Note: the PDK is modified. The flow below ran on IHP SG13G2 with a modified .lib file, in which the cells' delays, pin capacitances and power were randomly rescaled. The results are therefore not those of the original IHP SG13G2. The other PDK files (.lef, .gds, wire RC) are unchanged.

**config.mk**
```make
export PLATFORM = ihp-sg13g2
export DESIGN_NAME = series_engine
export DESIGN_NICKNAME = d
export VERILOG_FILES = /design/src/rtl/series_engine.sv
export SDC_FILE = /design/constraint.sdc
export NUM_CORES = 1
export LEC_CHECK = 0
export BUFFER_PORTS_ARGS = -buffer_cell sg13g2_buf_2
export CORE_MARGIN = 20
export CORE_UTILIZATION = 64
export CTS_BUF_LIST = sg13g2_buf_16
export DETAILED_ROUTE_END_ITERATION = 12
export LIB_FILES = /design/modified/sg13g2_stdcell_typ_1p20V_25C.lib
export PLACE_DENSITY_LB_ADDON = 0.15
export SLEW_MARGIN = 25
export SYNTH_ARGS = -nofsm -noshare
export SYNTH_HDL_FRONTEND = slang
export SYNTH_SLANG_ARGS = --single-unit
```
**constraint.sdc**
```tcl
create_clock -name clk -period 4.05 [get_ports clk]
set_input_delay 1.215 -clock clk [delete_from_list [all_inputs] [get_ports clk]]
set_output_delay 1.215 -clock clk [all_outputs]
set_load 0.005 [all_outputs]
```
**src/rtl/series_engine.sv**
```systemverilog
// series_engine: self-sequencing unsigned fixed-point power-series evaluator.
//   result = sum_k (+/-) term_k, term_0 = start_odd ? x : ONE,
//   term_{k+1} = ((term_k * x^2) >> FRAC) * c[k] >> CW. Stops early when a
//   term falls below the latched threshold, or after N_TERMS terms.
// Ports:
//   clk, rst (async, active-low)
//   start/x/thresh/sign_alt/start_odd : run request and its arguments
//   coef_we/coef_addr/coef_wdata      : coefficient table write (IDLE/DONE only)
//   busy, done, result, terms_used, sat : run status and result
module series_engine #(
  parameter int W       = 10,
  parameter int FRAC    = 8,
  parameter int CW      = 8,
  parameter int TW      = 8,
  parameter int N_TERMS = 8,
  parameter int AW      = 3
) (
  input  logic          clk,
  input  logic          rst,
  input  logic          start,
  input  logic [W-1:0]  x,
  input  logic [TW-1:0] thresh,
  input  logic          sign_alt,
  input  logic          start_odd,
  input  logic          coef_we,
  input  logic [AW-1:0] coef_addr,
  input  logic [CW-1:0] coef_wdata,
  output logic          busy,
  output logic          done,
  output logic [W-1:0]  result,
  output logic [AW:0]   terms_used,
  output logic          sat
);

  localparam logic [2:0] S_IDLE  = 3'd0;
  localparam logic [2:0] S_SQR   = 3'd1;
  localparam logic [2:0] S_CHECK = 3'd2;
  localparam logic [2:0] S_MUL_X = 3'd3;
  localparam logic [2:0] S_MUL_C = 3'd4;
  localparam logic [2:0] S_DONE  = 3'd5;

  localparam logic [W-1:0] ONE = W'(1) << FRAC;

  logic [2:0]    state_q, state_d;
  logic [W-1:0]  x_q, x_d, x2_q, x2_d, term_q, term_d, result_q, result_d;
  logic [TW-1:0] thresh_q, thresh_d;
  logic          sign_alt_q, sign_alt_d, start_odd_q, start_odd_d, sat_q, sat_d;
  logic [AW-1:0] k_q, k_d;
  logic [AW:0]   terms_used_q, terms_used_d;
  logic [CW-1:0] coef_q [N_TERMS];
  logic [CW-1:0] coef_d [N_TERMS];

  // Single shared multiplier: x*x in SQR, term*x2 in MUL_X, term*c[k] in MUL_C.
  logic [W-1:0]   mul_a, mul_b, mul_res;
  logic [2*W-1:0] prod, prod_sh;
  logic           mul_sat;
  logic [W:0]     acc_sum;
  logic [W-1:0]   acc_res;
  logic           acc_sub, acc_sat;

  always_comb begin
    mul_a = (state_q == S_SQR) ? x_q : term_q;
    mul_b = x2_q;
    if (state_q == S_SQR)   mul_b = x_q;
    if (state_q == S_MUL_C) mul_b = W'(coef_q[k_q]);
    prod    = {{W{1'b0}}, mul_a} * {{W{1'b0}}, mul_b};
    prod_sh = (state_q == S_MUL_C) ? (prod >> CW) : (prod >> FRAC);
    mul_sat = |prod_sh[2*W-1:W];
    mul_res = mul_sat ? '1 : prod_sh[W-1:0];

    // Odd-indexed terms subtract in alternating mode; both directions clamp.
    acc_sub = sign_alt_q & k_q[0];
    acc_sum = {1'b0, result_q} + {1'b0, term_q};
    if (acc_sub) begin
      acc_sat = term_q > result_q;
      acc_res = acc_sat ? '0 : result_q - term_q;
    end else begin
      acc_sat = acc_sum[W];
      acc_res = acc_sat ? '1 : acc_sum[W-1:0];
    end
  end

  always_comb begin
    state_d      = state_q;
    x_d          = x_q;
    x2_d         = x2_q;
    term_d       = term_q;
    result_d     = result_q;
    thresh_d     = thresh_q;
    sign_alt_d   = sign_alt_q;
    start_odd_d  = start_odd_q;
    sat_d        = sat_q;
    k_d          = k_q;
    terms_used_d = terms_used_q;
    coef_d       = coef_q;

    if (coef_we && (state_q == S_IDLE || state_q == S_DONE) &&
        ({1'b0, coef_addr} < (AW+1)'(N_TERMS)))
      coef_d[coef_addr] = coef_wdata;

    case (state_q)
      S_IDLE: if (start) begin
        x_d          = x;
        thresh_d     = thresh;
        sign_alt_d   = sign_alt;
        start_odd_d  = start_odd;
        result_d     = '0;
        terms_used_d = '0;
        sat_d        = 1'b0;
        state_d      = S_SQR;
      end
      S_SQR: begin
        x2_d    = mul_res;
        sat_d   = sat_q | mul_sat;
        term_d  = start_odd_q ? x_q : ONE;
        k_d     = '0;
        state_d = S_CHECK;
      end
      S_CHECK: begin
        if (term_q < W'(thresh_q)) begin
          state_d = S_DONE;
        end else begin
          result_d     = acc_res;
          sat_d        = sat_q | acc_sat;
          terms_used_d = {1'b0, k_q} + (AW+1)'(1);
          state_d      = (k_q == AW'(N_TERMS-1)) ? S_DONE : S_MUL_X;
        end
      end
      S_MUL_X: begin
        term_d  = mul_res;
        sat_d   = sat_q | mul_sat;
        state_d = S_MUL_C;
      end
      S_MUL_C: begin
        term_d  = mul_res;
        sat_d   = sat_q | mul_sat;
        k_d     = k_q + AW'(1);
        state_d = S_CHECK;
      end
      default: state_d = S_IDLE;  // S_DONE and illegal codes
    endcase
  end

  always_ff @(posedge clk or negedge rst) begin
    if (!rst) begin
      state_q      <= S_IDLE;
      x_q          <= '0;
      x2_q         <= '0;
      term_q       <= '0;
      result_q     <= '0;
      thresh_q     <= '0;
      sign_alt_q   <= 1'b0;
      start_odd_q  <= 1'b0;
      sat_q        <= 1'b0;
      k_q          <= '0;
      terms_used_q <= '0;
      for (int i = 0; i < N_TERMS; i++) coef_q[i] <= '0;
    end else begin
      state_q      <= state_d;
      x_q          <= x_d;
      x2_q         <= x2_d;
      term_q       <= term_d;
      result_q     <= result_d;
      thresh_q     <= thresh_d;
      sign_alt_q   <= sign_alt_d;
      start_odd_q  <= start_odd_d;
      sat_q        <= sat_d;
      k_q          <= k_d;
      terms_used_q <= terms_used_d;
      coef_q       <= coef_d;
    end
  end

  assign busy       = (state_q == S_SQR) || (state_q == S_CHECK) ||
                      (state_q == S_MUL_X) || (state_q == S_MUL_C);
  assign done       = (state_q == S_DONE);
  assign result     = result_q;
  assign terms_used = terms_used_q;
  assign sat        = sat_q;

endmodule

```
**ihp-sg13g2_excerpts/config.mk**
```make
# From ihp-sg13g2/config.mk (excerpt)
# The design's config.mk overrides what is set with ?=.
export DONT_USE_CELLS += \
sg13g2_lgcp_1 \
sg13g2_sighold \
sg13g2_slgcp_1 \
sg13g2_dfrbp_2
export IO_PLACER_V ?= Metal2
export IO_PLACER_H ?= Metal3
export CORE_MARGIN ?= 17.5
export PLACE_DENSITY ?= 0.65
export MIN_ROUTING_LAYER    ?= Metal2
export MAX_ROUTING_LAYER    ?= Metal5
```
**ihp-sg13g2_excerpts/tech.lef**
```lef
# From ihp-sg13g2/lef/sg13g2_tech.lef (excerpt)
LAYER Metal1
  TYPE ROUTING ;
  DIRECTION HORIZONTAL ;
  PITCH 0.42 ;
  WIDTH 0.16 ;
END Metal1
LAYER Metal2
  TYPE ROUTING ;
  DIRECTION VERTICAL ;
  PITCH 0.48 ;
  WIDTH 0.20 ;
END Metal2
LAYER Metal3
  TYPE ROUTING ;
  DIRECTION HORIZONTAL ;
  PITCH 0.42 ;
  WIDTH 0.20 ;
END Metal3
LAYER Metal4
  TYPE ROUTING ;
  DIRECTION VERTICAL ;
  PITCH 0.48 ;
  WIDTH 0.20 ;
END Metal4
LAYER Metal5
  TYPE ROUTING ;
  DIRECTION HORIZONTAL ;
  PITCH 0.42 ;
  WIDTH 0.20 ;
END Metal5
# From ihp-sg13g2/lef/sg13g2_stdcell.lef (excerpt)
SITE CoreSite
  CLASS CORE ;
  SIZE 0.48 BY 3.78 ;
END CoreSite
```
**ihp-sg13g2_excerpts/setRC.tcl**
```tcl
# From ihp-sg13g2/setRC.tcl (excerpt)
# kohm/um and pF/um, for estimates until the routed wires are extracted.
set_layer_rc -layer Metal2 -resistance 2.53519E-03 -capacitance 1.69121E-04
set_layer_rc -layer Metal3 -resistance 1.54329E-03 -capacitance 1.82832E-04
set_layer_rc -layer Metal4 -resistance 6.31424E-04 -capacitance 1.66454E-04
set_layer_rc -layer Metal5 -resistance 6.84051E-04 -capacitance 8.57431E-05
set_wire_rc -signal -resistance 2.07259E-03 -capacitance 1.73072E-04
set_wire_rc -clock -resistance 2.48603E-03 -capacitance 1.44812E-04
```
**ihp-sg13g2_excerpts/modified/cells.lib**
```liberty
/* modified .lib: these are not the original PDK's values */
/* Excerpt of the modified library that the flow read. It holds, for a selection of cell families,
   the type with the most instances after synthesis of run 1. Some cells of the worst setup path
   after layout of run 1 are included. Some of that path's arcs have their delay table, with only
   the index points near the path's slews and loads. Where several tables fit an arc's edges, the
   slowest sets its delay; tables that set no delay on this path are left out. Further tables are
   examples, with their first few index points only. Everything else is left out. */
/* /design/modified/sg13g2_stdcell_typ_1p20V_25C.lib (modified) */
library (sg13g2_stdcell_typ_1p20V_25C) {
  delay_model : table_lookup;
  capacitive_load_unit (1,pf);
  leakage_power_unit : "1pW";
  time_unit : "1ns";
  voltage_unit : "1V";
  nom_voltage : 1.2;
  power_lut_template (POWER_7x7ds1) {
    variable_1 : input_transition_time;
    variable_2 : total_output_net_capacitance;
  }
  lu_table_template (TIMING_DELAY_7x7ds1) {
    variable_1 : input_net_transition;
    variable_2 : total_output_net_capacitance;
  }
  power_lut_template (passive_POWER_7x1ds1) {
    variable_1 : input_transition_time;
  }
  cell (sg13g2_a21o_2) {
    area : 14.5152;
    pin (X) {
      direction : "output";
      function : "((A1*A2)+B1)";
      timing () {
        related_pin : "A1";
        timing_sense : positive_unate;
        timing_type : combinational;
        when : "!B1";
        cell_fall (TIMING_DELAY_7x7ds1) {
          index_1 ("0.0966, 0.174");
          index_2 ("0.001, 0.0468");
          values ( \
            "0.16597, 0.252578", \
            "0.191773, 0.280078" \
          );
        }
      }
    }
    pin (A1) {
      direction : "input";
      capacitance : 0.00234797;
      rise_capacitance : 0.00232036;
      fall_capacitance : 0.00237559;
    }
    pin (A2) {
      direction : "input";
      capacitance : 0.00234283;
      rise_capacitance : 0.00236475;
      fall_capacitance : 0.0023209;
    }
    pin (B1) {
      direction : "input";
      capacitance : 0.00222631;
      rise_capacitance : 0.00226417;
      fall_capacitance : 0.00218845;
    }
  }
  cell (sg13g2_a21oi_1) {
    area : 9.072;
    cell_leakage_power : 48.0803;
    pin (Y) {
      direction : "output";
      function : "!((A1*A2)+B1)";
    }
    pin (A1) {
      direction : "input";
      capacitance : 0.00244128;
      rise_capacitance : 0.0024186;
      fall_capacitance : 0.00246396;
    }
    pin (A2) {
      direction : "input";
      capacitance : 0.00247009;
      rise_capacitance : 0.00250761;
      fall_capacitance : 0.00243256;
    }
    pin (B1) {
      direction : "input";
      capacitance : 0.00233141;
      rise_capacitance : 0.00238853;
      fall_capacitance : 0.00227431;
    }
  }
  cell (sg13g2_and2_1) {
    area : 9.072;
    cell_leakage_power : 52.2918;
    pin (X) {
      direction : "output";
      function : "(A*B)";
      timing () {
        related_pin : "A";
        timing_sense : positive_unate;
        timing_type : combinational;
        cell_rise (TIMING_DELAY_7x7ds1) {
          index_1 ("0.0186, 0.0966");
          index_2 ("0.001, 0.0234");
          values ( \
            "0.0464082, 0.0945574", \
            "0.068941, 0.117772" \
          );
        }
      }
    }
    pin (A) {
      direction : "input";
      capacitance : 0.00188149;
      rise_capacitance : 0.00188283;
      fall_capacitance : 0.00188015;
    }
    pin (B) {
      direction : "input";
      capacitance : 0.00187673;
      rise_capacitance : 0.00191623;
      fall_capacitance : 0.00183723;
    }
  }
  cell (sg13g2_buf_1) {
    area : 7.2576;
    cell_leakage_power : 55.1585;
    pin (X) {
      direction : "output";
      function : "A";
    }
    pin (A) {
      direction : "input";
      capacitance : 0.00201442;
      rise_capacitance : 0.00204053;
      fall_capacitance : 0.0019883;
    }
  }
  cell (sg13g2_buf_2) {
    area : 9.072;
    pin (X) {
      direction : "output";
      function : "A";
      timing () {
        related_pin : "A";
        timing_sense : positive_unate;
        timing_type : combinational;
        cell_fall (TIMING_DELAY_7x7ds1) {
          index_1 ("0.0186, 0.0966, 0.174");
          index_2 ("0.001, 0.0468");
          values ( \
            "0.0439543, 0.088249", \
            "0.0700767, 0.115307", \
            "0.087251, 0.133853" \
          );
        }
      }
    }
    pin (A) {
      direction : "input";
      capacitance : 0.00233114;
      rise_capacitance : 0.00237007;
      fall_capacitance : 0.00229221;
    }
  }
  cell (sg13g2_dfrbpq_1) {
    area : 48.9888;
    cell_leakage_power : 306.31;
    pin (Q) {
      direction : "output";
      function : "IQ";
      timing () {
        related_pin : "CLK";
        timing_sense : non_unate;
        timing_type : rising_edge;
        cell_fall (TIMING_DELAY_7x7ds1) {
          index_1 ("0.0186, 0.0966");
          index_2 ("0.0234, 0.039");
          values ( \
            "0.181933, 0.212046", \
            "0.214762, 0.244995" \
          );
        }
      }
    }
    pin (CLK) {
      direction : "input";
      capacitance : 0.00221574;
      rise_capacitance : 0.00237548;
      fall_capacitance : 0.00202938;
      internal_power () {
        rise_power (passive_POWER_7x1ds1) {
          index_1 ("0.0186, 0.0966");
          values ( \
            "0.0122619, 0.0118332" \
          );
        }
      }
    }
    pin (D) {
      direction : "input";
      capacitance : 0.0011357;
      rise_capacitance : 0.00112762;
      fall_capacitance : 0.00114378;
    }
    pin (RESET_B) {
      direction : "input";
      capacitance : 0.00406933;
      rise_capacitance : 0.00407727;
      fall_capacitance : 0.0040627;
    }
    ff (IQ,IQN) {
      clear : "RESET_B'";
      clocked_on : "CLK";
      next_state : "D";
    }
  }
  cell (sg13g2_inv_1) {
    area : 5.4432;
    cell_leakage_power : 23.9412;
    pin (Y) {
      direction : "output";
      function : "!(A)";
      timing () {
        related_pin : "A";
        timing_sense : negative_unate;
        timing_type : combinational;
        cell_rise (TIMING_DELAY_7x7ds1) {
          index_1 ("0.0186, 0.0966, 0.174");
          index_2 ("0.001, 0.0234");
          values ( \
            "0.0193308, 0.0798031", \
            "0.0374434, 0.119736", \
            "0.0464917, 0.151368" \
          );
        }
      }
    }
    pin (A) {
      direction : "input";
      capacitance : 0.00203589;
      rise_capacitance : 0.00207263;
      fall_capacitance : 0.00199915;
    }
  }
  cell (sg13g2_mux2_1) {
    area : 18.144;
    cell_leakage_power : 105.926;
    pin (X) {
      direction : "output";
      function : "(!S*A0)+(S*A1)";
      timing () {
        related_pin : "A1";
        timing_sense : positive_unate;
        timing_type : combinational;
        cell_rise (TIMING_DELAY_7x7ds1) {
          index_1 ("0.0186, 0.0966, 0.174");
          index_2 ("0.001, 0.0234");
          values ( \
            "0.0828545, 0.164844", \
            "0.119706, 0.203528", \
            "0.144414, 0.231065" \
          );
        }
      }
      internal_power () {
        related_pin : "S";
        rise_power (POWER_7x7ds1) {
          index_1 ("0.0186, 0.0966");
          index_2 ("0.001, 0.0234, 0.039");
          values ( \
            "0.00916754, 0.00955194, 0.00957972", \
            "0.00907528, 0.0094402, 0.00949918" \
          );
        }
      }
    }
    pin (A0) {
      direction : "input";
      capacitance : 0.00258591;
      rise_capacitance : 0.0026254;
      fall_capacitance : 0.00254641;
    }
    pin (A1) {
      direction : "input";
      capacitance : 0.00268269;
      rise_capacitance : 0.00272202;
      fall_capacitance : 0.00264336;
    }
    pin (S) {
      direction : "input";
      capacitance : 0.00469679;
      rise_capacitance : 0.00473983;
      fall_capacitance : 0.00465375;
    }
  }
  cell (sg13g2_nand2_1) {
    area : 7.2576;
    cell_leakage_power : 42.2477;
    pin (Y) {
      direction : "output";
      function : "!(A*B)";
      timing () {
        related_pin : "B";
        timing_sense : negative_unate;
        timing_type : combinational;
        cell_fall (TIMING_DELAY_7x7ds1) {
          index_1 ("0.0186, 0.0966");
          index_2 ("0.001, 0.0234, 0.039");
          values ( \
            "0.0333079, 0.121766, 0.182266", \
            "0.0567097, 0.156807, 0.218052" \
          );
        }
      }
    }
    pin (A) {
      direction : "input";
      capacitance : 0.00253962;
      rise_capacitance : 0.00257632;
      fall_capacitance : 0.00250291;
    }
    pin (B) {
      direction : "input";
      capacitance : 0.00262075;
      rise_capacitance : 0.00272451;
      fall_capacitance : 0.00251698;
    }
  }
  cell (sg13g2_nor2_1) {
    area : 7.2576;
    cell_leakage_power : 39.8033;
    pin (Y) {
      direction : "output";
      function : "!(A+B)";
      timing () {
        related_pin : "A";
        timing_sense : negative_unate;
        timing_type : combinational;
        cell_rise (TIMING_DELAY_7x7ds1) {
          index_1 ("0.0186, 0.0966, 0.174");
          index_2 ("0.001, 0.0234, 0.039");
          values ( \
            "0.0289441, 0.119313, 0.18126", \
            "0.0452713, 0.140788, 0.202943", \
            "0.0541429, 0.159525, 0.222474" \
          );
        }
      }
    }
    pin (A) {
      direction : "input";
      capacitance : 0.00258458;
      rise_capacitance : 0.00256035;
      fall_capacitance : 0.0026088;
    }
    pin (B) {
      direction : "input";
      capacitance : 0.0024812;
      rise_capacitance : 0.00254385;
      fall_capacitance : 0.00241854;
    }
  }
  cell (sg13g2_o21ai_1) {
    area : 9.072;
    cell_leakage_power : 59.5208;
    pin (Y) {
      direction : "output";
      function : "!((A1+A2)*B1)";
      timing () {
        related_pin : "A2";
        timing_sense : negative_unate;
        timing_type : combinational;
        cell_rise (TIMING_DELAY_7x7ds1) {
          index_1 ("0.0186, 0.0966");
          index_2 ("0.001, 0.0234");
          values ( \
            "0.0403538, 0.149291", \
            "0.0606492, 0.173874" \
          );
        }
      }
      internal_power () {
        related_pin : "B1";
        rise_power (POWER_7x7ds1) {
          index_1 ("0.0186, 0.0966, 0.174");
          index_2 ("0.001, 0.0234, 0.039");
          values ( \
            "0.00200232, 0.00260952, 0.00260051", \
            "0.00182099, 0.00233046, 0.00237654", \
            "0.0019963, 0.00215943, 0.00232065" \
          );
        }
      }
    }
    pin (A1) {
      direction : "input";
      capacitance : 0.00357384;
      rise_capacitance : 0.00367203;
      fall_capacitance : 0.00347566;
    }
    pin (A2) {
      direction : "input";
      capacitance : 0.00354104;
      rise_capacitance : 0.00373919;
      fall_capacitance : 0.00334288;
    }
    pin (B1) {
      direction : "input";
      capacitance : 0.00340221;
      rise_capacitance : 0.0034976;
      fall_capacitance : 0.00330682;
    }
  }
  cell (sg13g2_or2_1) {
    area : 9.072;
    cell_leakage_power : 55.1496;
    pin (X) {
      direction : "output";
      function : "(A+B)";
      timing () {
        related_pin : "B";
        timing_sense : positive_unate;
        timing_type : combinational;
        cell_fall (TIMING_DELAY_7x7ds1) {
          index_1 ("0.0186, 0.0966, 0.174");
          index_2 ("0.0234, 0.039");
          values ( \
            "0.149287, 0.184784", \
            "0.181785, 0.217604", \
            "0.205726, 0.241776" \
          );
        }
      }
    }
    pin (A) {
      direction : "input";
      capacitance : 0.00219719;
      rise_capacitance : 0.00218878;
      fall_capacitance : 0.00220559;
    }
    pin (B) {
      direction : "input";
      capacitance : 0.00204444;
      rise_capacitance : 0.00209057;
      fall_capacitance : 0.00199829;
    }
  }
  cell (sg13g2_xnor2_1) {
    area : 14.5152;
    cell_leakage_power : 120.756;
    pin (Y) {
      direction : "output";
      function : "!(A^B)";
    }
    pin (A) {
      direction : "input";
      capacitance : 0.00410391;
      rise_capacitance : 0.00412814;
      fall_capacitance : 0.00407968;
    }
    pin (B) {
      direction : "input";
      capacitance : 0.00371447;
      rise_capacitance : 0.00373002;
      fall_capacitance : 0.00369892;
    }
  }
  cell (sg13g2_xor2_1) {
    area : 14.5152;
    pin (X) {
      direction : "output";
      function : "(A^B)";
      timing () {
        related_pin : "A";
        timing_sense : positive_unate;
        timing_type : combinational;
        when : "!B";
        cell_rise (TIMING_DELAY_7x7ds1) {
          index_1 ("0.0966, 0.174, 0.3294");
          index_2 ("0.001, 0.0234");
          values ( \
            "0.111963, 0.249084", \
            "0.13762, 0.27409", \
            "0.175444, 0.311164" \
          );
        }
      }
    }
    pin (A) {
      direction : "input";
      capacitance : 0.00419405;
      rise_capacitance : 0.00424396;
      fall_capacitance : 0.00414412;
    }
    pin (B) {
      direction : "input";
      capacitance : 0.003749;
      rise_capacitance : 0.00380824;
      fall_capacitance : 0.00368975;
    }
  }
}
```
Results with the modified .lib:
# The excerpt's cells in the synthesized netlist of run 1
[synth_cell_usage]
columns = ["lib_cell", "n", "total_area_um2"]
rows = [
  ["o21ai_1", 186, 1687.4],
  ["nand2_1", 168, 1219.3],
  ["buf_1", 150, 1088.6],
  ["nor2_1", 127, 921.7],
  ["dfrbpq_1", 125, 6123.6],
  ["mux2_1", 111, 2014.0],
  ["xnor2_1", 95, 1378.9],
  ["a21oi_1", 81, 734.8],
  ["xor2_1", 51, 740.3],
  ["buf_2", 44, 399.2],
  ["and2_1", 42, 381.0],
  ["inv_1", 29, 157.9],
  ["or2_1", 20, 181.4],
  ["a21o_2", 1, 14.5],
  ["other types (23)", 438, 5250.4],
  ["all cells", 1668, 22293.0],
]

# Cell delays on the worst setup path of the routed design of run 1
# Loads are pin plus wire capacitance. Wire resistance can move a delay away from a plain table lookup.
[layout_path_start]
path_kind = "reg2reg"
launch_clk_at_ns = 0.1786
[layout_arcs]
columns = ["lib_cell", "arc", "edge_in_out", "wire_delay_in_ns", "in_slew_ns", "load_pF", "cell_delay_ns", "t_out_ns"]
rows = [
  ["dfrbpq_1", "CLK -> Q", "rise -> fall", 0.0000, 0.0131, 0.0297, 0.1915, 0.3701],
  ["or2_1", "B -> X", "fall -> fall", 0.0004, 0.0839, 0.0263, 0.1830, 0.5534],
  ["buf_1", "A -> X", "fall -> fall", 0.0004, 0.0928, 0.0219, 0.0983, 0.6522],
  ["o21ai_1", "A2 -> Y", "fall -> rise", 0.0000, 0.0550, 0.0225, 0.1561, 0.8083],
  ["nand2_2", "B -> Y", "rise -> fall", 0.0004, 0.1716, 0.0321, 0.1504, 0.9591],
  ["buf_1", "A -> X", "fall -> fall", 0.0005, 0.1157, 0.0320, 0.1197, 1.0794],
  ["a22oi_1", "A2 -> Y", "fall -> rise", 0.0005, 0.0758, 0.0128, 0.1740, 1.2538],
  ["xnor2_1", "A -> Y", "rise -> rise", 0.0002, 0.1606, 0.0218, 0.2374, 1.4915],
  ["xor2_1", "A -> X", "rise -> rise", 0.0005, 0.2263, 0.0071, 0.1874, 1.6794],
  ["xnor2_1", "A -> Y", "rise -> fall", 0.0001, 0.1038, 0.0103, 0.1258, 1.8053],
  ["or2_1", "A -> X", "fall -> fall", 0.0001, 0.0847, 0.0042, 0.1258, 1.9311],
  ["a21oi_1", "A2 -> Y", "fall -> rise", 0.0000, 0.0318, 0.0129, 0.1472, 2.0783],
  ["[2 not listed]", "--", "--", "--", "--", "--", "--", "--"],
  ["xor2_1", "A -> X", "rise -> rise", 0.0000, 0.1014, 0.0149, 0.1986, 2.5308],
  ["xnor2_1", "B -> Y", "rise -> fall", 0.0002, 0.1531, 0.0088, 0.1235, 2.6544],
  ["or4_1", "B -> X", "fall -> fall", 0.0001, 0.0778, 0.0207, 0.2747, 2.9292],
  ["a21o_2", "A1 -> X", "fall -> fall", 0.0006, 0.1018, 0.0108, 0.1863, 3.1160],
  ["a21oi_2", "A1 -> Y", "fall -> rise", 0.0002, 0.0471, 0.0051, 0.0724, 3.1885],
  ["a221oi_1", "A2 -> Y", "rise -> fall", 0.0001, 0.0783, 0.0036, 0.1048, 3.2934],
  ["buf_2", "A -> X", "fall -> fall", 0.0000, 0.0848, 0.0385, 0.1022, 3.3956],
  ["o21ai_1", "A2 -> Y", "fall -> rise", 0.0012, 0.0521, 0.0039, 0.0633, 3.4601],
  ["mux2_1", "A1 -> X", "rise -> rise", 0.0000, 0.0572, 0.0045, 0.1139, 3.5740],
  ["nand2_1", "B -> Y", "rise -> fall", 0.0000, 0.0423, 0.0128, 0.0886, 3.6627],
  ["o21ai_1", "A2 -> Y", "fall -> rise", 0.0002, 0.0867, 0.0072, 0.0890, 3.7520],
  ["a21oi_1", "A2 -> Y", "rise -> fall", 0.0001, 0.0760, 0.0044, 0.0909, 3.8430],
]
[layout_capture]
t_arrival_ns = 3.8430
required_time_ns = 4.1167
slack_ns = 0.2736

Results with the modified .lib:
==> metrics.csv, run 1 <==
metric,value,unit
ys_seq_area_frac,0.275,
cts_tree,done,
fmax,0.265,GHz
max_stage_delay,0.27,ns
setup_viol,0,
fin_crit,3.78,ns
final_util,0.704,
grt_max_degree,17,
wl_per_cell,29.9,um
syn_inst,1668,
routed.top_layer,Metal5,
path_common_cell,xnor2_1,
post-route-period-util,0.932,
required,4.12,ns
crit_path_end_kind,register,
cp_max_fo,8,
ant_nets,0,
fin_skew,0.00964,ns
clk_latency,0.19,ns
drv_fanout,1,
synth_cell_types,37,
clkSinkCount,125,
rows,48,
yosys_warnings,1,
cp_num_buf_inv,3,
final_cells,1685,
grt_pass1_wl,77500,um
routed_via_density,7.28,
worstMarginPinSlew,0.655,ns
drive_gt1_frac,0.0831,
cts_hold_buf,0,
pre_cts_slack,-0.0400,ns
layout.nets,1719,
rsz0062_at_grt,yes,
grt_usage,0.127,
crit_arrival,3.84,ns
ioPinCount,52,
cp_slowest_cell,or4_1,
crit_path_start_kind,register,
wl_metal2,23900,um
syn_nets,1703,
drtPass1Iterations,5,
hold_viol_final,0,
min_path_type,reg2reg,
dr_total_vias,12300,
wl_metal3,22000,um
grt_pass1_vias,11600,
violations,fanout limit,
grt.overflow.total,0,
chipWidth,227,um
numPortBuffers,51,
metal4_length,4320,um
max_cap_violations,0,
crit_family,XOR/XNOR gates,
clockBufferDepth,3,
gp_congestion,0.548,
outcome,"complete, but fails checks",
clkTransAtPathRegs,0.01,ns
die_area,0.0514,mm2
wl,50300,um
ys_seq_elements,125,
syn_to_final_growth,6.68,%
drcViolationCount,0,
yosys_most_used_dff,dfrbpq_1,
drt_iter0_drc,1016,
fin_ws,0.274,ns
path_class,reg2reg,
num_antenna_cells,0,
initial_core_util,0.660,
dp.cells,1595,
avgSynthCellArea,13.4,um2
numCtsBuffers,49,
n_tap_cell,0,
hpwl,36900,um
antenna_found_initial,0,
drv_slew,0,
die_h,227,um
clock-root-buffer,buf_16,
relSlewSlack,0.739,
netlist_area,0.0223,mm2
coreArea,0.0338,mm2
htree_levels,5,
worst register-to-register path, stage by stage (launching register included):
cell and delay (ns):
dfrbpq_1 0.19, or2_1 0.18, buf_1 0.10, o21ai_1 0.16, nand2_2 0.15, buf_1 0.12, a22oi_1 0.17, xnor2_1 0.24
xor2_1 0.19, xnor2_1 0.13, or2_1 0.13, a21oi_1 0.15, xnor2_1 0.13, xnor2_1 0.12, xor2_1 0.20, xnor2_1 0.12
or4_1 0.27, a21o_2 0.19, a21oi_2 0.07, a221oi_1 0.10, buf_2 0.10, o21ai_1 0.06, mux2_1 0.11, nand2_1 0.09
o21ai_1 0.09, a21oi_1 0.09
logic make-up after synthesis:
| family | after synthesis | synth area share |
|---|---|---|
| compound gates | 411 | 0.190 |
| simple gates | 599 | 0.230 |
| xor+xnor | 146 | 0.0951 |
| mux | 113 | 0.0938 |
| buf+inv | 274 | 0.116 |
| flops | 125 | 0.275 |
metal layers:
layer,up-vias,global-route usage
Metal3,686,0.199
Metal5,-,0
Metal4,14,0.00531
Metal2,5731,0.319
Metal1,5840,-
final timing paths:
check                           endpoint  slack [ns]  cells past startpoint           from
max                            term_q[8]        0.27                     25     state_q[2]
min                        terms_used[3]        0.25                      2  terms_used[3]
max reg2reg                    term_q[8]        0.27                     25     state_q[2]
min reg2reg                terms_used[3]        0.25                      2  terms_used[3]
max in group asynchronous      term_q[4]        2.33                      4            rst
min in group asynchronous      result[9]        1.22                      1            rst
state kept, by name, indices dropped and copies added (netlist names):
signal and cells:
result 10, k_q 3, start_odd_q 1, terms_used 4
x_q 10, term_q 10, coef_q 64, state_q 3
sign_alt_q 1, x2_q 10, thresh_q 8, sat 1
cells in the final DEF (no fill, tap or decap), types with 24 or more instances in the layout:
cell type,synthesis,layout
o21ai_1,186,186
nand2_1,168,167
buf_1,150,144
nor2_1,127,127
dfrbpq_1,125,125
mux2_1,111,111
xnor2_1,95,95
a21oi_1,81,78
buf_2,44,64
a22oi_1,61,61
nand3_1,53,53
xor2_1,51,51
a221oi_1,49,49
buf_16,3,49
nand2b_1,48,48
and2_1,42,42
nor3_1,36,36
inv_1,29,32
nor4_1,26,26
a21o_1,27,24
per-stage QoR:
step | setup TNS, ns | instance area (um2) | hold WS (ns)
5_1_grt | -0.0324 | 23800 | 0.266
3_5_place_dp | -0.0467 | 21200 | 0.239
6_report | 0 | 23800 | 0.253
2_1_floorplan | 0 | 22300 | 0.224
3_3_place_gp | 0 | 21200 | 0.236
4_1_cts | 0 | 23500 | 0.254
what timing repair did:
item                                    in CTS  in global routing
resized for setup                            0                  9
setup buffers                                2                 36
pin swaps                                    1                 18
endpoints found under the setup margin       9                 21
layout make-up:
class	instances	area, um2
Fill cell	1585	10000
Clock inverter	3	16.3
Multi-Input combinational cell	1269	13600
Clock buffer	49	2220
Timing Repair Buffer	209	1650
Inverter	30	165
Sequential cell	125	6120
cells in the mapped netlist, types with 4 or more instances:
cell type,number,area (um2)
dfrbpq_1,125,6120
nand3_1,53,481
nand2_2,6,65.3
buf_2,44,399
and2_1,42,381
nor2_1,127,922
a22oi_1,61,662
or4_1,5,72.6
nor3_1,36,327
nand4_1,16,174
nand2_1,168,1220
or3_1,10,127
a21o_1,27,343
and3_1,9,114
inv_1,29,158
a21oi_1,81,735
and4_1,5,72.6
a221oi_1,49,711
a21oi_2,6,87.1
buf_8,13,307
nor2b_1,20,181
buf_1,150,1090
xnor2_1,95,1380
nor4_1,26,283
o21ai_1,186,1690
xor2_1,51,740
nor2_2,4,43.5
nand2b_1,48,435
mux2_1,111,2010
or2_1,20,181
buf_4,34,494
Power of run 1 is not shown: default switching activity piles up to over one toggle a cycle in this logic, so the estimate is an artifact.
==> inputs of run 2 (changes only) <==
--- a/config.mk
+++ b/config.mk
@@ -6,10 +6,11 @@
 export NUM_CORES = 1
 export LEC_CHECK = 0
 export BUFFER_PORTS_ARGS = -buffer_cell sg13g2_buf_2
-export CORE_MARGIN = 20
-export CORE_UTILIZATION = 64
+export CORE_MARGIN = 22
+export CORE_UTILIZATION = 55
 export CTS_BUF_LIST = sg13g2_buf_16
 export DETAILED_ROUTE_END_ITERATION = 12
+export GPL_TIMING_DRIVEN = 1
 export LIB_FILES = /design/modified/sg13g2_stdcell_typ_1p20V_25C.lib
 export PLACE_DENSITY_LB_ADDON = 0.15
 export SLEW_MARGIN = 25
Results with the modified .lib:
==> run 2 against run 1 <==
  * The run still ends with fanout limit unresolved
  * Maximum frequency grew 0.91%
  * Non-clock buffer count up 3
  * Final area is essentially flat
  * First-iteration DRC count decreased by 16%
  * Via count is 4.5% lower
  * Critical endpoint is now term_q[7]
  * Wire length is 2.3% lower
==> metrics.csv, run 2 (synthesis results as in run 1) <==
metric,value,unit,change
clkTransAtPathRegs,0.01,ns,about the same
ioPinCount,52,,unchanged
num_antenna_cells,0,,unchanged
grt_pass1_wl,76100,um,-1.8%
htree_levels,5,,unchanged
required,4.14,ns,+0.02 ns
wl,49200,um,-2.3%
drtPass1Iterations,5,,unchanged
numCtsBuffers,49,,unchanged
gp_congestion,0.531,,-3.2%
violations,fanout limit,,
setup-tns-final,0,ns,unchanged
drv_fanout,1,,unchanged
clock-root-buffer,buf_16,,
outcome,"complete, but fails checks",,
crit_arrival,3.83,ns,about the same
fin_crit,3.74,ns,-0.0341 ns
grt.overflow.total,0,,unchanged
cp_max_fo,8,,unchanged
rows,53,,+10%
hold_viol_final,0,,unchanged
hp-start,x2_q[9],,
worstReg2RegEnd,term_q[7],,
r2r_cells,27,,+8.0%
numPortBuffers,51,,unchanged
fmax,0.267,GHz,+0.91%
fin_skew,0.00413,ns,-0.00550 ns
worstMarginPinSlew,0.751,ns,+0.0961 ns
clockBufferDepth,3,,unchanged
initial_core_util,0.553,,-0.106
drcViolationCount,0,,unchanged
clkSinkCount,125,,unchanged
syn_to_final_growth,6.78,%,about the same
ff_latch_area,0.00612,mm2,unchanged
largest-register,coef_q,,
setup_viol,0,,unchanged
reg2reg_from,k_q[2],,
layout.nets,1722,,+0.17%
post-route-period-util,0.924,,-0.00842
die_h,245,um,+8.2%
chipWidth,245,um,+8.2%
max_cap_violations,0,,unchanged
crit_path_end_kind,register,,
drv_slew,0,,unchanged
n_tap_cell,0,,unchanged
die_area,0.0602,mm2,+17%
coreArea,0.0403,mm2,+19%
final_cells,1688,,+0.18%
path_class,reg2reg,,
final_common_cell,o21ai_1,,
layout_common_cells,"186 x o21ai_1, 168 x nand2_1, 143 x buf_1, 126 x nor2_1, 125 x dfrbpq_1",,
fillers,2168,,+37%
cts_tree,done,,
reg2reg_slack,0.31,ns,+0.03 ns
antenna_found_initial,0,,unchanged
clk_latency,0.19,ns,about the same
min_path_cells,2,,unchanged
largest_reg_flops,64,,unchanged
grt_max_degree,17,,unchanged
multi_input_area,0.0136,mm2,about the same
dp.cells,1607,,+0.75%
drive_gt1_frac,0.0859,,+0.00281
dr_total_vias,11700,,-4.5%
grt_usage,0.105,,-0.0224
min_path_type,reg2reg,,
ant_nets,0,,unchanged
routed_via_density,6.94,,-4.7%
holdPathEnd,x2_q[9],,
drt_iter0_drc,854,,-16%
crit_path_start_kind,register,,
grt_pass1_vias,11500,,-0.53%
wl_per_cell,29.1,um,-2.5%
hpwl,38100,um,+3.4%
relSlewSlack,0.701,,-0.0383
==> run 2: cell count changes in the layout (fill, tap and decap cells not counted), sizes merged <==
cell	change
buf	+3
==> run 2: cell type report <==
class / instances / area share
Sequential cell: 125 / 0.257
Inverter: 30 / 0.00694
Clock buffer: 49 / 0.0934
Multi-Input combinational cell: 1269 / 0.572
Clock inverter: 3 / 0.000686
Timing Repair Buffer: 212 / 0.0701
==> run 2: stage by stage <==
step                      cell area, um2  worst slack [ns]  utilization  hold slack [ns]
after floorplan                    22300             0.946            -            0.224
after global placement             21300             0.148        0.529            0.239
after detailed placement           21300             0.103        0.529            0.240
after CTS                          23500            0.0149        0.584            0.255
after global routing               23800           -0.0231        0.591            0.275
final                              23800             0.308        0.591            0.256
==> run 2: worst max path at each step <==
stage / startpoint / endpoint / depth (start not counted)
6_report: k_q[2] / term_q[7] / 27
5_1_grt: k_q[2] / term_q[3] / 27
4_1_cts: k_q[2] / term_q[1] / 23
3_5_place_dp: state_q[2] / term_q[1] / 22
3_3_place_gp: state_q[2] / term_q[1] / 22
2_1_floorplan: state_q[1] / x2_q[7] / 29
==> run 2: timing repair <==
action | 4_1_cts | 5_1_grt
gates resized for setup | 0 | 10
hold buffers | 0 | 0
hold endpoints to repair | 0 | 0
endpoints found under the setup margin | 0 | 21
setup buffers | 0 | 29
==> run 2: routing by layer <==
layer	vias up	global-route usage	wire length [um]	share of wire
Metal5	-	0	116	0.0024
Metal3	398	0.171	22400	0.45
Metal1	5842	-	-	-
Metal2	5464	0.257	24400	0.50
Metal4	13	0.00144	2350	0.048
==> run 2: worst max-delay path, cell delays in order, from the launching register on <==
cell and delay (ns):
dfrbpq_1 0.20, buf_1 0.10, buf_1 0.12, mux2_1 0.22
nor2_1 0.04, a221oi_1 0.04, buf_2 0.08, a21o_2 0.19
buf_2 0.10, a221oi_1 0.33, or4_1 0.18, nand4_1 0.14
xor2_1 0.15, xor2_1 0.13, xnor2_1 0.13, nand2b_1 0.07
a21o_1 0.22, xnor2_1 0.15, and3_1 0.08, a21o_1 0.11
a21oi_1 0.14, or3_1 0.14, a221oi_1 0.07, buf_2 0.09
nor2_2 0.07, nand4_1 0.15, a21oi_1 0.14, nor2_1 0.04
Power of run 2 is left out for the same reason.
